File: src/rtl/aes_pkg.sv
// Shared AES key-schedule definitions: S-box, Rcon, key-length decode and FSM state type.
package aes_pkg;

  localparam logic [1:0] KEY_LEN_128 = 2'd0;
  localparam logic [1:0] KEY_LEN_192 = 2'd1;
  localparam logic [1:0] KEY_LEN_256 = 2'd2;
  localparam logic [1:0] KEY_LEN_BAD = 2'd3;

  typedef enum logic [1:0] {
    ST_IDLE,
    ST_GEN,
    ST_OUT
  } ks_state_t;

  // Which temp transform applies to w[i-1] when deriving w[i].
  typedef enum logic [1:0] {
    PH_PLAIN,
    PH_ROT_SUB,
    PH_SUB
  } word_phase_t;

  localparam logic [0:255][7:0] SBOX = {
    128'h637c777bf26b6fc53001672bfed7ab76,
    128'hca82c97dfa5947f0add4a2af9ca472c0,
    128'hb7fd9326363ff7cc34a5e5f171d83115,
    128'h04c723c31896059a071280e2eb27b275,
    128'h09832c1a1b6e5aa0523bd6b329e32f84,
    128'h53d100ed20fcb15b6acbbe394a4c58cf,
    128'hd0efaafb434d338545f9027f503c9fa8,
    128'h51a3408f929d38f5bcb6da2110fff3d2,
    128'hcd0c13ec5f974417c4a77e3d645d1973,
    128'h60814fdc222a908846eeb814de5e0bdb,
    128'he0323a0a4906245cc2d3ac629195e479,
    128'he7c8376d8dd54ea96c56f4ea657aae08,
    128'hba78252e1ca6b4c6e8dd741f4bbd8b8a,
    128'h703eb5664803f60e613557b986c11d9e,
    128'he1f8981169d98e949b1e87e9ce5528df,
    128'h8ca1890dbfe6426841992d0fb054bb16
  };

  localparam logic [0:9][7:0] RCON = {
    8'h01, 8'h02, 8'h04, 8'h08, 8'h10, 8'h20, 8'h40, 8'h80, 8'h1b, 8'h36
  };

  function automatic logic [7:0] sbox(input logic [7:0] x);
    return SBOX[x];
  endfunction

  function automatic logic [31:0] sub_word(input logic [31:0] w);
    return {sbox(w[31:24]), sbox(w[23:16]), sbox(w[15:8]), sbox(w[7:0])};
  endfunction

  // Rcon is 1-based (Rcon[1] = 01); index 0 never reaches a rot/sub word.
  function automatic logic [7:0] rcon(input logic [3:0] idx);
    logic [3:0] pos;
    pos = idx - 4'd1;
    if (idx >= 4'd1 && idx <= 4'd10) return RCON[pos];
    return 8'h00;
  endfunction

  function automatic logic [3:0] nk_of(input logic [1:0] key_len);
    case (key_len)
      KEY_LEN_192: return 4'd6;
      KEY_LEN_256: return 4'd8;
      default:     return 4'd4;
    endcase
  endfunction

  function automatic logic [3:0] nr_of(input logic [1:0] key_len);
    case (key_len)
      KEY_LEN_192: return 4'd12;
      KEY_LEN_256: return 4'd14;
      default:     return 4'd10;
    endcase
  endfunction

endpackage

File: src/rtl/aes_key_word.sv
// One step of the key recurrence: w[i] = w[i-Nk] ^ temp(w[i-1]).
module aes_key_word
  import aes_pkg::*;
(
  input  logic [31:0]  w_prev,
  input  logic [31:0]  w_back,
  input  word_phase_t  phase,
  input  logic [7:0]   rcon_byte,
  output logic [31:0]  w_next
);

  logic [31:0] temp;

  always_comb begin
    temp = w_prev;
    case (phase)
      PH_ROT_SUB: temp = sub_word({w_prev[23:0], w_prev[31:24]}) ^ {rcon_byte, 24'h0};
      PH_SUB:     temp = sub_word(w_prev);
      default:    temp = w_prev;
    endcase
  end

  assign w_next = w_back ^ temp;

endmodule

File: src/rtl/aes_key_schedule.sv
// Sequential AES-128/192/256 key expansion: one schedule word per cycle, 4-word round keys
// handed out over a valid/ready handshake.
module aes_key_schedule
  import aes_pkg::*;
#(
  parameter int KEY_W = 256,
  parameter int RK_W  = 128,
  parameter int CNT_W = 6
) (
  input  logic             clk,
  input  logic             rst,
  input  logic             start,
  input  logic [1:0]       key_len,
  input  logic [KEY_W-1:0] key,
  output logic             busy,
  output logic             rk_valid,
  input  logic             rk_ready,
  output logic [RK_W-1:0]  round_key,
  output logic [3:0]       rk_index,
  output logic             done,
  output logic             err
);

  ks_state_t         state_reg, state_next;
  logic [KEY_W-1:0]  key_reg;
  logic [3:0]        nk_reg, nr_reg;
  logic [CNT_W-1:0]  i_reg;
  logic [2:0]        mod_reg;
  logic [3:0]        rcon_idx_reg;
  logic [31:0]       hist_reg [0:7];
  logic [RK_W-1:0]   out_buf_reg;
  logic [1:0]        pos_reg;
  logic [3:0]        rk_index_reg;
  logic              done_reg, err_reg;

  logic              start_ok, start_bad, gen_step, rk_advance, last_hs;
  logic [31:0]       key_words [0:7];
  logic [2:0]        back_sel;
  logic              in_key;
  word_phase_t       phase;
  logic [31:0]       w_derived, w_cur;

  generate
    for (genvar gi = 0; gi < 8; gi++) begin : g_key_words
      assign key_words[gi] = key_reg[KEY_W-1-32*gi -: 32];
    end
  endgenerate

  // hist_reg[k] holds w[i-1-k], so w[i-Nk] sits at Nk-1.
  assign back_sel = 3'(nk_reg - 4'd1);
  assign in_key   = i_reg < CNT_W'(nk_reg);

  always_comb begin
    phase = PH_PLAIN;
    if (mod_reg == 3'd0)
      phase = PH_ROT_SUB;
    else if (nk_reg == 4'd8 && mod_reg == 3'd4)
      phase = PH_SUB;
  end

  aes_key_word u_key_word (
    .w_prev    (hist_reg[0]),
    .w_back    (hist_reg[back_sel]),
    .phase     (phase),
    .rcon_byte (rcon(rcon_idx_reg)),
    .w_next    (w_derived)
  );

  assign w_cur = in_key ? key_words[i_reg[2:0]] : w_derived;

  always_comb begin
    state_next = state_reg;
    start_ok   = 1'b0;
    start_bad  = 1'b0;
    gen_step   = 1'b0;
    rk_advance = 1'b0;
    last_hs    = 1'b0;
    case (state_reg)
      ST_IDLE: begin
        if (start) begin
          if (key_len == KEY_LEN_BAD) begin
            start_bad = 1'b1;
          end else begin
            start_ok   = 1'b1;
            state_next = ST_GEN;
          end
        end
      end
      ST_GEN: begin
        gen_step = 1'b1;
        if (pos_reg == 2'd3) state_next = ST_OUT;
      end
      ST_OUT: begin
        if (rk_ready) begin
          if (rk_index_reg == nr_reg) begin
            last_hs    = 1'b1;
            state_next = ST_IDLE;
          end else begin
            rk_advance = 1'b1;
            state_next = ST_GEN;
          end
        end
      end
      default: state_next = ST_IDLE;
    endcase
  end

  always_ff @(posedge clk) begin
    if (!rst) begin
      state_reg    <= ST_IDLE;
      key_reg      <= '0;
      nk_reg       <= '0;
      nr_reg       <= '0;
      i_reg        <= '0;
      mod_reg      <= '0;
      rcon_idx_reg <= '0;
      out_buf_reg  <= '0;
      pos_reg      <= '0;
      rk_index_reg <= '0;
      done_reg     <= 1'b0;
      err_reg      <= 1'b0;
      for (int k = 0; k < 8; k++) hist_reg[k] <= '0;
    end else begin
      state_reg <= state_next;
      done_reg  <= last_hs;
      err_reg   <= start_bad;
      if (start_ok) begin
        key_reg      <= key;
        nk_reg       <= nk_of(key_len);
        nr_reg       <= nr_of(key_len);
        i_reg        <= '0;
        mod_reg      <= '0;
        rcon_idx_reg <= '0;
        pos_reg      <= '0;
        rk_index_reg <= '0;
      end
      if (gen_step) begin
        hist_reg[0] <= w_cur;
        for (int k = 1; k < 8; k++) hist_reg[k] <= hist_reg[k-1];
        out_buf_reg <= {out_buf_reg[RK_W-33:0], w_cur};
        i_reg       <= i_reg + 1'b1;
        pos_reg     <= pos_reg + 2'd1;
        // i mod Nk and i/Nk without a divider
        if (mod_reg == 3'(nk_reg - 4'd1)) begin
          mod_reg      <= '0;
          rcon_idx_reg <= rcon_idx_reg + 4'd1;
        end else begin
          mod_reg <= mod_reg + 3'd1;
        end
      end
      if (rk_advance) rk_index_reg <= rk_index_reg + 4'd1;
    end
  end

  assign busy      = (state_reg != ST_IDLE);
  assign rk_valid  = (state_reg == ST_OUT);
  assign round_key = out_buf_reg;
  assign rk_index  = rk_index_reg;
  assign done      = done_reg;
  assign err       = err_reg;

endmodule

File: config.mk
export PLATFORM = ihp-sg13g2
export DESIGN_NAME = aes_key_schedule
export DESIGN_NICKNAME = d
export VERILOG_FILES = /design/src/rtl/aes_pkg.sv /design/src/rtl/aes_key_word.sv /design/src/rtl/aes_key_schedule.sv
export SDC_FILE = /design/constraint.sdc
export NUM_CORES = 2
export LEC_CHECK = 0
export BUFFER_PORTS_ARGS = -buffer_cell sg13g2_buf_2
export CORE_MARGIN = 20
export CORE_UTILIZATION = 42
export DETAILED_ROUTE_END_ITERATION = 7
export PLACE_DENSITY = 0.6
export SLEW_MARGIN = 40
export SYNTH_ARGS = -nofsm -noshare
export SYNTH_HDL_FRONTEND = slang
export SYNTH_SLANG_ARGS = --single-unit
export TNS_END_PERCENT = 30
File: constraint.sdc
create_clock -name clk -period 1.7 [get_ports clk]
set_clock_uncertainty 0.05 [all_clocks]
set_input_delay 0.17 -clock clk [delete_from_list [all_inputs] [get_ports clk]]
set_output_delay 0.17 -clock clk [all_outputs]
set_load 0.05 [all_outputs]
==> results by group <==
Status
  – Status: complete, but fails checks
  – Failing checks: max-fanout violations, negative setup slack

Clock tree
  – CTS buffer count: 101
  – Worst-skew pair later-pin latency: 0.36 ns
  – CTS Sinks: 669
  – H-Tree Depth: 4
  – CTS tree: done
  – Clk slew on worst S/H paths: 0.02 ns
  – Max clock buf depth: 3
  – Root buf cell: buf_16

STA
  – Fin crit period: 2.21 ns
  – Hold_ws: 0.119 ns
  – Final Hold Fails: 0
  – Worst rel slew slack: 0.836
  – Max Slew Vio Count: 0
  – RSZ-0062 raised after global routing: true
  – Max-fanout violation count: 1
  – Fmax: 453 MHz
  – Setup ws final: -0.510 ns
  – # setup viols final: 64
  – Worst slew pin tran: 0.411 ns
  – Tcrit/Tclk final: 1.30

Place
  – Dpl hpwl: 229000 um
  – GP Congestion: 0.617
  – Pre-CTS setup slack: -0.745 ns
  – Buffers on Ports: 397
  – DP Cell Count: 8391

Worst setup path
  – Max FO, Critical Path: 8
  – WP data arrival: 2.39 ns
  – Worst EP required: 1.88 ns
  – CP Launch Type: register
  – CP Capture Type: register
  – WS Path Type: reg2reg

Die
  – Die H: 499 um
  – Rows: 120
  – Tapcell Cnt: 0
  – Initial Utilization: 0.425
  – Die Wd: 499 um
  – Area of the die: 249000 sq um
  – Core box area: 208000 sq um
  – I/O pin count: 398

Detailed routing
  – Via density: 6.31
  – Remaining DRCs: 0
  – WL/cell: 32.5 um
  – Total Wirelength: 290000 um
  – Routed via count: 56200
  – DR iter-0 viols: 5014
  – Initial DRT Pass Iterations: 5
  – DRT antenna net count: 0

GRT
  – First-pass GRT wire length: 420000 um
  – Total grt overflow: 0
  – Initial antenna violation count: 0
  – Largest net degree at the start of global routing: 17
  – Global-route usage over all layers: 0.145
  – Vias in the first global route: 55100

Logic synthesis
  – #FFs+latches synth: 669
  – Synthesized instance count: 6105
  – Ys flop type: dfrbpq_1
  – Seq/Total Area, Yosys: 0.370
  – Synth unique cells: 41
  – Synthesized area: 88500 sq um
  – Syn avg cell area: 14.5 sq um
  – Synth warn: 1

Finish
  – FF/Latch Area: 32800 sq um
  – Share of layout cells above drive strength 1: 0.173
  – Ant. Diodes: 0
  – Cell Count, Final, Fillers Out: 8907
  – Multi-input logic area: 46500 sq um
  – Most common cell after layout, fill and taps aside: buf_1
  – Nets@finish: 9157
  – Most frequent cells in the layout: 1369 x buf_1, 1312 x nand2_1, 817 x buf_2
  – P&R area growth vs syn: 34.9%
  – Layout fillers: 11300

Pwr
  – Worst vdd ir: 0.0160 V
  – LEAKAGE: 6380 nW
  – Total power: 53.1 mW
  – Power per cell area: 444 nW/um^2

Hold path
  – Hold WC Path Type: in2reg

Job
  – Max Cap Violations: 0
-- final timing paths --
kind                    from        endpoint  slack (ns)  cells past startpoint
max          hist_reg[0][24]  hist_reg[0][5]       -0.51                     15
min               key_len[0]       nr_reg[1]        0.12                      4
max reg2reg  hist_reg[0][24]  hist_reg[0][5]       -0.51                     15
min reg2reg   hist_reg[2][5]  hist_reg[3][5]        0.24                      2
-- through the flow --
stage | instance area, sq um | setup TNS, ns | utilization
after floorplan | 93400 | -0.0460 | -
after global placement | 107000 | -29.97 | 0.512
after detailed placement | 107000 | -36.86 | 0.512
after CTS | 118000 | -22.18 | 0.566
after global routing | 119000 | -31.20 | 0.574
final | 119000 | -24.70 | 0.574
-- power by group --
group,switching (mW),internal [mW],total (mW)
clock,5.02,9.64,14.7
combinational,8.70,7.12,15.8
sequential,0.424,22.2,22.6
total,14.1,38.9,53.1
-- layer usage --
layer	global-route usage	up-vias	wire (um)
Metal1	-	26800	-
Metal2	0.323	25900	127000
Metal3	0.246	3318	135000
Metal4	0.0150	209	25500
Metal5	0.00125	-	1960
-- kinds of logic (layout without fill, tap and decap cells) --
| logic type | count (synthesis) | after routing | share of synthesized area |
|---|---|---|---|
| AND/OR/NAND/NOR | 2629 | 2629 | 0.249 |
| buffers and inverters | 840 | 2974 | 0.112 |
| other | 1 | 669 | 0.0000820 |
| flip-flops | 669 | 669 | 0.370 |
| AO/OA/AOI/OAI | 1702 | 1702 | 0.195 |
| multiplexers | 221 | 221 | 0.0674 |
| XOR/XNOR | 43 | 43 | 0.00705 |
-- area by class of cell --
type / count / share of cell area
Multi-Input combinational cell: 4595 / 0.390
Sequential cell: 669 / 0.275
Timing Repair Buffer: 2812 / 0.249
Clock buffer: 113 / 0.0429
Tie cell: 669 / 0.0406
Inverter: 47 / 0.00299
Clock inverter: 2 / 0.000106
-- timing repair --
action	CTS	global route
endpoints found under the setup margin	69	78
hold buffers	260	0
gates cloned	0	0
pin swaps	126	124
resized for setup	228	179
setup buffers	73	75
hold endpoints to repair	258	0
-- worst max-delay path, cell delays in order (launching register included) --
cell and delay (ns):
dfrbpq_2 0.24, buf_1 0.09, inv_1 0.04, buf_2 0.10
buf_1 0.13, buf_2 0.17, a21oi_1 0.06, o21ai_1 0.10
a21oi_1 0.12, nor4_2 0.22, o21ai_1 0.23, buf_8 0.13
buf_1 0.07, and4_1 0.08, nor4_2 0.16, nand2_1 0.08
-- cell usage after synthesis, types with 24 or more instances --
cell / instances / share of area
nand2b_1: 145 / 0.015
nand4_1: 64 / 0.0079
nor3_1: 86 / 0.0088
or2_1: 61 / 0.0063
a22oi_1: 182 / 0.022
buf_1: 337 / 0.028
and2_1: 166 / 0.017
mux4_1: 98 / 0.042
xnor2_1: 25 / 0.0041
buf_2: 184 / 0.019
mux2_1: 123 / 0.025
dfrbpq_1: 669 / 0.37
nand3_1: 168 / 0.017
a221oi_1: 200 / 0.033
a21oi_1: 806 / 0.083
nand2_1: 1324 / 0.11
buf_4: 135 / 0.022
o21ai_1: 409 / 0.042
inv_1: 27 / 0.0017
and3_1: 29 / 0.0042
nor2b_1: 122 / 0.013
nor2_1: 247 / 0.020
buf_8: 125 / 0.033
a21o_1: 104 / 0.015
and4_1: 24 / 0.0039
or3_1: 27 / 0.0039
nor4_1: 42 / 0.0052
nand3b_1: 61 / 0.0088
Note: power is estimated with default switching activity, not from simulation.
